--- src/rtl/rv_mem_pkg.sv ---
// rv_mem_pkg: shared state type and memory-access encodings for the memory sequencer
package rv_mem_pkg;
  typedef enum logic [2:0] {S_IDLE, S_ACCESS, S_WAIT, S_DONE, S_ERR} mif_state_t;
  localparam logic MEM_RD = 1'b0;
  localparam logic MEM_WR = 1'b1;
  localparam int WORD_BYTES = 4;
endpackage

--- src/rtl/rv_mem_if_if.sv ---
// rv_mem_if_if: request/response bus between the core control FSM and the memory sequencer
interface rv_mem_if_if;
  logic req;
  logic memrw;
  logic [31:0] addr;
  logic [31:0] wdata;
  logic [31:0] rdata;
  logic done;
  logic err;
  logic busy;
  modport master(output req, memrw, addr, wdata, input rdata, done, err, busy);
  modport slave(input req, memrw, addr, wdata, output rdata, done, err, busy);
endinterface

--- src/rtl/rv_wait_cnt.sv ---
// rv_wait_cnt: loadable 4-bit down-counter flagging its final wait cycle
module rv_wait_cnt (
  input  logic       clk,
  input  logic       rst,
  input  logic       load,
  input  logic       en,
  input  logic [3:0] load_val,
  output logic [3:0] cnt,
  output logic       last
);
  logic [3:0] cnt_q, cnt_d;
  // Load takes priority over counting down.
  always_comb cnt_d = load ? load_val : en ? cnt_q - 4'd1 : cnt_q;
  // Count register.
  always_ff @(posedge clk or posedge rst)
    if (rst) cnt_q <= '0;
    else cnt_q <= cnt_d;
  assign cnt = cnt_q;
  assign last = cnt_q == 4'd1;
endmodule

--- src/rtl/rv_mem_if.sv ---
// rv_mem_if: single-port SRAM access sequencer with wait states and alignment/range checks
module rv_mem_if import rv_mem_pkg::*; #(
  parameter int DEPTH_WORDS = 1024,
  parameter int RD_WAIT = 2,
  parameter int WR_WAIT = 1,
  localparam int AW = $clog2(DEPTH_WORDS)
) (
  input  logic          clk,
  input  logic          rst,
  rv_mem_if_if.slave    bus,
  output logic          mem_cs,
  output logic          mem_we,
  output logic [AW-1:0] mem_addr,
  output logic [31:0]   mem_wdata,
  input  logic [31:0]   mem_rdata
);
  localparam int OFS = $clog2(WORD_BYTES);
  localparam logic [3:0] RDW = 4'(RD_WAIT);
  localparam logic [3:0] WRW = 4'(WR_WAIT);
  if (RD_WAIT < 1 || RD_WAIT > 15 || WR_WAIT < 0 || WR_WAIT > 15 ||
      (DEPTH_WORDS & (DEPTH_WORDS - 1)) != 0) begin : g_bad_params
    $error("rv_mem_if: illegal parameters");
  end
  mif_state_t state_q, state_d;
  logic [AW-1:0] addr_q, addr_d;
  logic [31:0] wdata_q, wdata_d, rdata_q, rdata_d;
  logic we_q, we_d;
  logic [3:0] cnt, ld_val;
  logic last, bad;
  assign ld_val = we_q == MEM_WR ? WRW : RDW;
  assign bad = bus.addr[OFS-1:0] != '0 || bus.addr[31:OFS] >= (32-OFS)'(DEPTH_WORDS);
  rv_wait_cnt u_cnt (
    .clk(clk),
    .rst(rst),
    .load(state_q == S_ACCESS),
    .en(state_q == S_WAIT),
    .load_val(ld_val),
    .cnt(cnt),
    .last(last)
  );
  // Next state and capture; only IDLE listens to req, so nothing queues.
  always_comb begin
    state_d = state_q;
    addr_d = addr_q;
    wdata_d = wdata_q;
    we_d = we_q;
    case (state_q)
      S_IDLE: if (bus.req) begin
        addr_d = bus.addr[AW+OFS-1:OFS];
        wdata_d = bus.wdata;
        we_d = bus.memrw;
        state_d = bad ? S_ERR : S_ACCESS;
      end
      S_ACCESS: state_d = ld_val != '0 ? S_WAIT : S_DONE;
      S_WAIT: state_d = last ? S_DONE : S_WAIT;
      default: state_d = S_IDLE;
    endcase
  end
  // SRAM data is valid during the first wait cycle, which is when the counter still holds RD_WAIT.
  always_comb rdata_d = (state_q == S_WAIT && we_q == MEM_RD && cnt == RDW) ? mem_rdata : rdata_q;
  // State, capture and read-data registers; reset aborts any transaction in flight.
  always_ff @(posedge clk or posedge rst)
    if (rst) begin
      state_q <= S_IDLE;
      addr_q <= '0;
      wdata_q <= '0;
      we_q <= 1'b0;
      rdata_q <= '0;
    end else begin
      state_q <= state_d;
      addr_q <= addr_d;
      wdata_q <= wdata_d;
      we_q <= we_d;
      rdata_q <= rdata_d;
    end
  assign bus.busy = state_q != S_IDLE;
  assign bus.done = state_q == S_DONE || state_q == S_ERR;
  assign bus.err = state_q == S_ERR;
  assign bus.rdata = rdata_q;
  assign mem_cs = state_q == S_ACCESS;
  assign mem_we = mem_cs & we_q;
  assign mem_addr = addr_q;
  assign mem_wdata = wdata_q;
endmodule

--- src/flat_wrapper.sv ---
// flat-port wrapper written by rule: the top's interface ports become plain ports
module rv_mem_if_flat import rv_mem_pkg::*;
#(
  parameter int DEPTH_WORDS = 1024,
  parameter int RD_WAIT = 2,
  parameter int WR_WAIT = 1,
  localparam int AW = $clog2(DEPTH_WORDS)
)
  (clk, rst, mem_cs, mem_we, mem_addr, mem_wdata, mem_rdata, bus_req, bus_memrw, bus_addr, bus_wdata, bus_rdata, bus_done, bus_err, bus_busy);
  rv_mem_if_if bus_i ();
  input  logic clk;
  input  logic rst;
  output logic mem_cs;
  output logic mem_we;
  output logic [AW-1:0] mem_addr;
  output logic [31:0] mem_wdata;
  input  logic [31:0] mem_rdata;
  input wire logic [$bits(bus_i.req)-1:0] bus_req;
  input wire logic [$bits(bus_i.memrw)-1:0] bus_memrw;
  input wire logic [$bits(bus_i.addr)-1:0] bus_addr;
  input wire logic [$bits(bus_i.wdata)-1:0] bus_wdata;
  output wire logic [$bits(bus_i.rdata)-1:0] bus_rdata;
  output wire logic [$bits(bus_i.done)-1:0] bus_done;
  output wire logic [$bits(bus_i.err)-1:0] bus_err;
  output wire logic [$bits(bus_i.busy)-1:0] bus_busy;
  assign bus_i.req = bus_req;
  assign bus_i.memrw = bus_memrw;
  assign bus_i.addr = bus_addr;
  assign bus_i.wdata = bus_wdata;
  assign bus_rdata = bus_i.rdata;
  assign bus_done = bus_i.done;
  assign bus_err = bus_i.err;
  assign bus_busy = bus_i.busy;
  rv_mem_if #(.DEPTH_WORDS(DEPTH_WORDS), .RD_WAIT(RD_WAIT), .WR_WAIT(WR_WAIT)) u_core (.clk(clk), .rst(rst), .bus(bus_i), .mem_cs(mem_cs), .mem_we(mem_we), .mem_addr(mem_addr), .mem_wdata(mem_wdata), .mem_rdata(mem_rdata));
endmodule
--- config.mk ---
export PLATFORM = ihp-sg13g2
export DESIGN_NAME = rv_mem_if_flat
export DESIGN_NICKNAME = d
export VERILOG_FILES = /design/src/rtl/rv_mem_pkg.sv /design/src/rtl/rv_mem_if_if.sv /design/src/rtl/rv_wait_cnt.sv /design/src/rtl/rv_mem_if.sv /design/src/flat_wrapper.sv
export SDC_FILE = /design/constraint.sdc
export NUM_CORES = 1
export LEC_CHECK = 0
export ABC_AREA = 1
export BUFFER_PORTS_ARGS = -buffer_cell sg13g2_buf_2
export CORE_UTILIZATION = 35
export DETAILED_ROUTE_END_ITERATION = 10
export PLACE_DENSITY = 0.61
export SYNTH_ARGS = -nofsm -noshare
export SYNTH_HDL_FRONTEND = slang
export SYNTH_SLANG_ARGS = --single-unit
--- constraint.sdc ---
create_clock -name clk -period 3.5 [get_ports clk]
set_input_delay 0.525 -clock clk [delete_from_list [all_inputs] [get_ports clk]]
set_output_delay 0.525 -clock clk [all_outputs]
set_load 0.03 [all_outputs]
==> results.sh, run 1 <==
export IMPL_drt_wl_total_um=13200
export IMPL_fin_nets=607
export IMPL_final_common_cell="buf_2"
export IMPL_ant_nets=0
export IMPL_root_buffer="buf_4"
export IMPL_crit_required_ns=2.97
export IMPL_taps=0
export IMPL_crit_path_max_fanout=6
export IMPL_ctsResizeCount=0
export IMPL_status="finished, violations left"
export IMPL_timing_final_crit_share=0.494
export IMPL_cp_end_kind="output port"
export IMPL_postCtsSetupRepairBufs=0
export IMPL_rsz0062_at_grt="false"
export IMPL_fin_skew_ns=0.00352
export IMPL_cts_hold_fix_buffers=0
export IMPL_syn_inst=294
export IMPL_cp_start_kind="flip-flop"
export IMPL_slew_violations=0
export IMPL_syn_to_final_growth_pct=33.2
export IMPL_fill_cells=1033
export IMPL_min_from="u_core.bus.rdata[29]"
export IMPL_peakVddDrop_uv=2720
export IMPL_slew_headroom=0.856
export IMPL_insertion_delay_ns=0.33
export IMPL_io_pins=179
export IMPL_placementRows=34
export IMPL_vias=2619
export IMPL_syn_avg_cell_area_sq_um=21.1
export IMPL_max_freq_ghz=0.578
export IMPL_rr_startpoint="u_core.state_q[2]"
export IMPL_grt_pass1_vias=2988
export IMPL_yosysSeqAreaShare=0.646
export IMPL_firstDrtPassIters=4
export IMPL_die_h_um=168
export IMPL_clock_sinks=82
export IMPL_cts_tree="done"
export IMPL_crit_type="flip-flop to output port"
export IMPL_setup_slack_ns=1.77
export IMPL_final_cell_mix="178 x buf_2, 82 x dfrbpq_1, 55 x inv_1, 43 x mux2_1, 41 x nand2_1"
export IMPL_start_util=0.364
export IMPL_drive_gt1_frac=0.382
export IMPL_hold_violations=0
export IMPL_final_min_clock_period_ns=1.73
export IMPL_syn_cell_area_sq_um=6210
export IMPL_vias_per_cell=5.05
export IMPL_dp_hpwl_um=10900
export IMPL_cellLeakagePower_uw=0.596
export IMPL_failed_checks="max-fanout violations"
export IMPL_n_antenna_cell=0
export IMPL_fin_setup_tns_ns=0
export IMPL_hold_class="flip-flop to flip-flop"
export IMPL_wl_metal3_um=6080
export IMPL_clockBufferDepth=2
export IMPL_place_ws_ns=1.83
export IMPL_antenna_found_initial=0
export IMPL_power_density_nw_per_um2=322
export IMPL_grt_pass1_wl_um=20000
export IMPL_ys_ff_latch=82
export IMPL_synth_distinct_cells=22
export IMPL_grt_max_degree=17
export IMPL_crit_start="u_core.state_q[0]"
export IMPL_track_usage=0.0639
export IMPL_gp_congestion=0.562
export IMPL_htreeDepth=4
export IMPL_drt_iter0_drc=152
export IMPL_overflow=0
export IMPL_setup_viol=0
export IMPL_cts_buffers_inserted=17
export IMPL_die_x_um=168
export IMPL_drc=0
export IMPL_syn_num_nets=394
export IMPL_drv_fanout=1
export IMPL_synth_warnings=1
export IMPL_drt_metal2_wl_um=7100
export IMPL_port_buffer_count=178
export IMPL_drv_cap=0
export IMPL_core_sq_um=17100
export IMPL_regArea_sq_um=4020
export IMPL_route_metal4_wl_um=55
export IMPL_arrival_ns=1.20
export IMPL_wire_per_inst_um=25.5
export IMPL_tightest_slew_ns=0.360
export IMPL_dieArea_sq_um=28300
export IMPL_multi_input_area_sq_um=1740
export IMPL_clkTransAtPathRegs_ns=0.04
[path summary, 6_finish.rpt]
check	end	slack [ns]	depth (start not counted)
setup reg to reg	u_core.bus.rdata[3]	1.88	9
hold reg to reg	u_core.bus.rdata[29]	0.29	2
min in group asynchronous	u_core.bus.rdata[5]	0.48	2
max in group asynchronous	u_core.mem_addr[1]	2.35	5
setup / recovery	mem_we	1.77	5
hold / removal	u_core.bus.rdata[29]	0.29	2
[Yosys cell counts, drive strengths merged]
cell type  count  share of area
and2           2         0.0029
mux2          43           0.13
nand3          2         0.0029
nor2b          4         0.0058
dfrbpq        82           0.65
nand2         42          0.050
or2            1         0.0015
nand4          3         0.0053
o21ai         34          0.050
xor2           1         0.0023
nor3           3         0.0044
xnor2          1         0.0023
nor2          20          0.024
a221oi         1         0.0023
inv           42          0.038
a21oi          1         0.0015
buf           12          0.036
[through the flow]
stage,total power (uW),util,area (sq um),cells,hold slack (ns)
3_5_place_dp,2070,0.457,7810,488,0.280
4_1_cts,2690,0.484,8280,519,0.291
3_3_place_gp,2070,0.457,7810,488,0.278
2_1_floorplan,1860,-,6210,294,0.290
6_report,2660,0.484,8280,519,0.289
5_1_grt,2770,0.484,8280,519,0.309
[cell type report]
class                      instances  area share
multi-input combinational        158       0.210
sequential                        82       0.485
timing repair buffer             206       0.220
inverter                          42      0.0283
clock buffer                      17      0.0473
clock inverter                    14     0.00921
[critical path, cell delays in order (launching register included)]
cell	delay [ns]
dfrbpq_1	0.20
inv_1	0.05
nor3_1	0.29
nand2_1	0.14
inv_1	0.07
buf_2	0.12
[sequential cells by signal, summed over array words and instances, names as in the netlist]
name	flops
u_core.bus.rdata	32
u_core.mem_addr	10
u_core.mem_wdata	32
u_core.state_q	3
u_core.u_cnt.cnt	4
u_core.we_q	1
[report_power, final]
group,internal [uW],switching [uW],total (uW)
sequential,1480,68.6,1550
combinational,206,295,502
clock,356,253,609
total,2050,617,2660
[cell families after synthesis]
| logic type | after synthesis | share of synthesized area |
|---|---|---|
| buffers and inverters | 54 | 0.0736 |
| and+or+nand+nor | 77 | 0.0964 |
| AOI/OAI and AO/OA | 36 | 0.0534 |
| xor gates and xnor gates | 2 | 0.00467 |
| DFF | 82 | 0.646 |
| muxes | 43 | 0.126 |
[layer usage]
metal	vias to the layer above	global-route usage	part of all wire
Metal5	-	0	0
Metal4	0	0	0.0042
Metal3	10	0.105	0.46
Metal2	1161	0.156	0.54
Metal1	1448	-	-
No activity file was read; power rests on OpenSTA's default activity.
==> inputs of run 2 (changes only) <==
--- a/config.mk
+++ b/config.mk
@@ -9,7 +9,7 @@
 export BUFFER_PORTS_ARGS = -buffer_cell sg13g2_buf_2
 export CORE_UTILIZATION = 35
 export DETAILED_ROUTE_END_ITERATION = 10
-export PLACE_DENSITY = 0.61
+export PLACE_DENSITY = 0.63
 export SYNTH_ARGS = -nofsm -noshare
 export SYNTH_HDL_FRONTEND = slang
 export SYNTH_SLANG_ARGS = --single-unit
==> constraint.sdc (replaced) <==
create_clock -name clk -period 1.4 [get_ports clk]
set_input_delay 0.21 -clock clk [delete_from_list [all_inputs] [get_ports clk]]
set_output_delay 0.21 -clock clk [all_outputs]
set_load 0.03 [all_outputs]
==> results.sh, run 2 (synthesis results as in run 1) <==
export IMPL_sequentialPowerShare=0.581
export IMPL_placementRows=34
export IMPL_final_common_cell="buf_2"
export IMPL_dieArea_sq_um=28300
export IMPL_drc=0
export IMPL_drive_gt1_frac=0.389
export IMPL_postCtsSetupRepairBufs=0
export IMPL_crit_path_max_fanout=5
export IMPL_n_antenna_cell=0
export IMPL_min_from="mem_rdata[27]"
export IMPL_die_h_um=168
export IMPL_reg2reg_depth=5
export IMPL_drt_iter0_drc=168
export IMPL_power_density_nw_per_um2=798
export IMPL_setup_viol=0
export IMPL_ctsResizeCount=0
export IMPL_fin_cells=527
export IMPL_antenna_found_initial=0
export IMPL_fin_nets=615
export IMPL_clkTransAtPathRegs_ns=0.04
export IMPL_fill_cells=989
export IMPL_ant_nets=0
export IMPL_cts_hold_fix_buffers=0
export IMPL_vias_per_cell=5.09
export IMPL_final_min_clock_period_ns=1.23
export IMPL_regToRegSetupSlack_ns=0.17
export IMPL_taps=0
export IMPL_max_freq_ghz=0.813
export IMPL_fin_skew_ns=0.00533
export IMPL_place_inst=496
export IMPL_die_x_um=168
export IMPL_hold_end="u_core.bus.rdata[27]"
export IMPL_r2r_end="u_core.mem_wdata[29]"
export IMPL_dp_hpwl_um=11300
export IMPL_io_pins=179
export IMPL_grt_max_degree=17
export IMPL_vias=2685
export IMPL_p_int_uw=5120
export IMPL_timing_final_crit_share=0.878
export IMPL_switchingPower_uw=1560
export IMPL_hold_violations=0
export IMPL_failed_checks="max-fanout violations"
export IMPL_cp_start_kind="flip-flop"
export IMPL_firstDrtPassIters=4
export IMPL_grt_pass1_wl_um=21000
export IMPL_clock_sinks=82
export IMPL_final_cell_mix="181 x buf_2, 82 x dfrbpq_1, 54 x inv_1, 43 x mux2_1, 41 x nand2_1"
export IMPL_min_path_cells=3
export IMPL_drt_wl_total_um=13700
export IMPL_root_buffer="buf_4"
export IMPL_cp_end_kind="output port"
export IMPL_rr_startpoint="u_core.state_q[1]"
export IMPL_gp_congestion=0.563
export IMPL_syn_to_final_growth_pct=34.6
export IMPL_pwr_share_clk=0.229
export IMPL_slew_headroom=0.907
export IMPL_status="finished, violations left"
export IMPL_p_sw_frac=0.233
export IMPL_insertion_delay_ns=0.33
export IMPL_peakVddDrop_uv=10300
export IMPL_hold_class="input pin to flip-flop"
export IMPL_drv_cap=0
export IMPL_htreeDepth=4
export IMPL_crit_type="flip-flop to output port"
export IMPL_arrival_ns=1.02
export IMPL_dr_max_layer_used="Metal4"
export IMPL_wl_metal3_um=6570
export IMPL_port_buffer_count=178
export IMPL_final_util=0.489
export IMPL_route_metal4_wl_um=31
export IMPL_grt_pass1_vias=3028
export IMPL_wire_per_inst_um=26.0
export IMPL_drv_fanout=1
export IMPL_cts_tree="done"
export IMPL_slew_violations=0
export IMPL_start_util=0.364
export IMPL_rsz0062_at_grt="false"
export IMPL_timing_hold_ws_ns=0.0515
export IMPL_overflow=0
export IMPL_clockBufferDepth=2
export IMPL_combPwrFrac=0.190
export IMPL_tightest_slew_ns=0.234
export IMPL_track_usage=0.0670
export IMPL_fin_setup_tns_ns=0
export IMPL_cts_buffers_inserted=17
export IMPL_core_sq_um=17100
export IMPL_cellLeakagePower_uw=0.605
export IMPL_drt_metal2_wl_um=7120
export IMPL_crit_required_ns=1.19
## run 2: changes by cell type in the layout (fill, tap and decap cells not counted), sizes merged
cell,delta
buf,+8
## run 2: cell type report
| cell class | count | area (sq um) | area share |
|---|---|---|---|
| inverter | 42 | 236 | 0.0282 |
| clock inverter | 14 | 76.2 | 0.00911 |
| sequential | 82 | 4020 | 0.480 |
| timing repair buffer | 214 | 1900 | 0.228 |
| clock buffer | 17 | 392 | 0.0469 |
| multi-input combinational | 158 | 1740 | 0.208 |
## run 2: metal layers
metal   vias to the layer above  GRT usage
Metal1                     1466          -
Metal2                     1209      0.158
Metal3                       10      0.114
Metal4                        0          0
Metal5                        -          0
## run 2: through the flow
| stage | total power, uW | instance area [sq um] | worst slack [ns] |
|---|---|---|---|
| after floorplan | 4630 | 6220 | 0.191 |
| after CTS | 6750 | 8360 | 0.153 |
| final | 6680 | 8360 | 0.170 |
| after global placement | 5170 | 7900 | 0.222 |
| after global routing | 6970 | 8360 | 0.0384 |
| after detailed placement | 5200 | 7900 | 0.179 |
## run 2: critical path, cell delays in order, from the launching register on
cell	delay, ns
dfrbpq_1	0.21
inv_1	0.05
nor3_1	0.13
buf_1	0.16
buf_2	0.14
## run 2: worst max path at each step
stage | start | to | slack, ns | cells after the start
finish | u_core.state_q[0] | mem_cs | 0.17 | 4
global route | u_core.state_q[0] | mem_cs | 0.04 | 4
CTS | u_core.state_q[0] | u_core.mem_wdata[0] | 0.15 | 5
detailed placement | u_core.state_q[1] | u_core.mem_wdata[0] | 0.18 | 5
global placement | u_core.state_q[1] | u_core.mem_addr[6] | 0.22 | 5
floorplan | u_core.state_q[0] | mem_we | 0.19 | 4
## run 2: power by group through the flow
stage,registers [uW],logic (uW),clock network [uW]
final,3880,1270,1530
after global routing,3930,1360,1680
after CTS,3890,1290,1580
after detailed placement,3910,1280,0
after global placement,3910,1260,0
after floorplan,4280,356,0
==> inputs of run 3 (changes only) <==
--- a/config.mk
+++ b/config.mk
@@ -10,6 +10,7 @@
 export CORE_UTILIZATION = 35
 export DETAILED_ROUTE_END_ITERATION = 10
 export PLACE_DENSITY = 0.63
+export RECOVER_POWER = 25
 export SYNTH_ARGS = -nofsm -noshare
 export SYNTH_HDL_FRONTEND = slang
 export SYNTH_SLANG_ARGS = --single-unit
==> results.sh, run 3 (synthesis results as in run 1) <==
export IMPL_status="finished, violations left"
export IMPL_failed_checks="max-fanout violations"
export IMPL_critPathMaxStageDelay_ns=0.21
export IMPL_min_path_cells=3
export IMPL_wl_metal3_um=6580
export IMPL_clkTransAtPathRegs_ns=0.04
export IMPL_clockBufferDepth=2
export IMPL_drt_iter0_drc=151
export IMPL_final_cell_mix="180 x buf_2, 82 x dfrbpq_1, 55 x inv_1, 43 x mux2_1, 41 x nand2_1"
export IMPL_io_pins=179
export IMPL_fin_skew_ns=0.00521
export IMPL_crit_path_max_fanout=5
export IMPL_dp_hpwl_um=11300
export IMPL_min_from="mem_rdata[27]"
export IMPL_vias=2686
export IMPL_setup_viol=0
export IMPL_overflow=0
export IMPL_fin_cells=527
export IMPL_drv_fanout=1
export IMPL_route_metal4_wl_um=31
export IMPL_vias_per_cell=5.10
export IMPL_clock_sinks=82
export IMPL_taps=0
export IMPL_die_h_um=168
export IMPL_power_density_nw_per_um2=799
export IMPL_rr_startpoint="u_core.state_q[1]"
export IMPL_final_common_cell="buf_2"
export IMPL_slowest_stage="dfrbpq_1"
export IMPL_core_sq_um=17100
export IMPL_syn_to_final_growth_pct=34.4
export IMPL_ctsResizeCount=0
export IMPL_drive_gt1_frac=0.383
export IMPL_placementRows=34
export IMPL_insertion_delay_ns=0.33
export IMPL_cellLeakagePower_uw=0.605
export IMPL_grt_pass1_vias=3028
export IMPL_fin_setup_tns_ns=0
export IMPL_cp_start_kind="flip-flop"
export IMPL_gp_congestion=0.563
export IMPL_wire_per_inst_um=26.0
export IMPL_crit_required_ns=1.19
export IMPL_ant_nets=0
export IMPL_slew_headroom=0.907
export IMPL_n_antenna_cell=0
export IMPL_crit_start="u_core.state_q[0]"
export IMPL_hold_violations=0
export IMPL_place_inst=496
export IMPL_grt_pass1_wl_um=21000
export IMPL_htreeDepth=4
export IMPL_regToRegSetupSlack_ns=0.17
export IMPL_postCtsSetupRepairBufs=0
export IMPL_rsz0062_at_grt="false"
export IMPL_drv_cap=0
export IMPL_r2r_end="u_core.mem_wdata[29]"
export IMPL_timing_final_crit_share=0.879
export IMPL_antenna_found_initial=0
export IMPL_cts_tree="done"
export IMPL_max_freq_ghz=0.813
export IMPL_cp_end_kind="output port"
export IMPL_dieArea_sq_um=28300
export IMPL_hold_class="input pin to flip-flop"
export IMPL_dr_max_layer_used="Metal4"
export IMPL_cts_hold_fix_buffers=0
export IMPL_reg2reg_depth=5
export IMPL_cts_buffers_inserted=17
export IMPL_root_buffer="buf_4"
export IMPL_crit_type="flip-flop to output port"
export IMPL_track_usage=0.0670
export IMPL_grt_max_degree=17
export IMPL_die_x_um=168
export IMPL_firstDrtPassIters=4
export IMPL_peakVddDrop_uv=10300
export IMPL_drc=0
export IMPL_port_buffer_count=178
export IMPL_drt_wl_total_um=13700
export IMPL_tightest_slew_ns=0.234
export IMPL_cp_num_buf_inv=3
export IMPL_final_min_clock_period_ns=1.23
export IMPL_hold_end="u_core.bus.rdata[27]"
export IMPL_crit_family="buffers and inverters"
export IMPL_fin_nets=615
export IMPL_drt_metal2_wl_um=7120
export IMPL_path_cells="inv_1 > nor3_1 > buf_1 > buf_2"
export IMPL_slew_violations=0
export IMPL_arrival_ns=1.02
export IMPL_start_util=0.364
## run 3: cell count changes in the layout (fill, tap and decap cells not counted)
cell and delta:
inv_2 -1, inv_1 +1, buf_4 -1, buf_1 +2, buf_2 -1
## run 3: where the power goes
part           switching [uW]  internal (uW)  total (uW)
combinational             746            518        1260
clock                     638            891        1530
sequential                173           3710        3880
total                    1560           5120        6670
## run 3: layout make-up
type	instances	area (sq um)
fill	991	8730
sequential	82	4020
timing repair buffer	214	1890
multi-input combinational	158	1740
clock buffer	17	392
inverter	42	234
clock inverter	14	76.2
## run 3: worst max path at each step
stage	to	cells past startpoint
after global routing	mem_cs	4
after floorplan	mem_we	4
final	mem_cs	4
after detailed placement	u_core.mem_wdata[0]	5
after global placement	u_core.mem_addr[6]	5
after CTS	u_core.mem_wdata[0]	5
## run 3: metal layers
metal,vias up,GRT usage
Metal4,0,0
Metal5,-,0
Metal3,10,0.114
Metal2,1210,0.158
Metal1,1466,-
## run 3: worst register-to-register path, stage by stage, from the launching register on
cell and delay (ns):
dfrbpq_1 0.19, nor2_1 0.12, nand3_1 0.22, buf_1 0.22
buf_1 0.19, mux2_1 0.17
## run 3: through the flow
stage               power, uW  hold slack (ns)   util  setup slack, ns  instance area (sq um)
detailed placement       5200            0.281  0.462            0.179                   7900
floorplan                4630            0.290      -            0.191                   6220
global route             6960           0.0147  0.489           0.0384                   8350
finish                   6670           0.0515  0.489            0.170                   8350
global placement         5170            0.278  0.462            0.222                   7900
CTS                      6750           0.0371  0.489            0.153                   8360
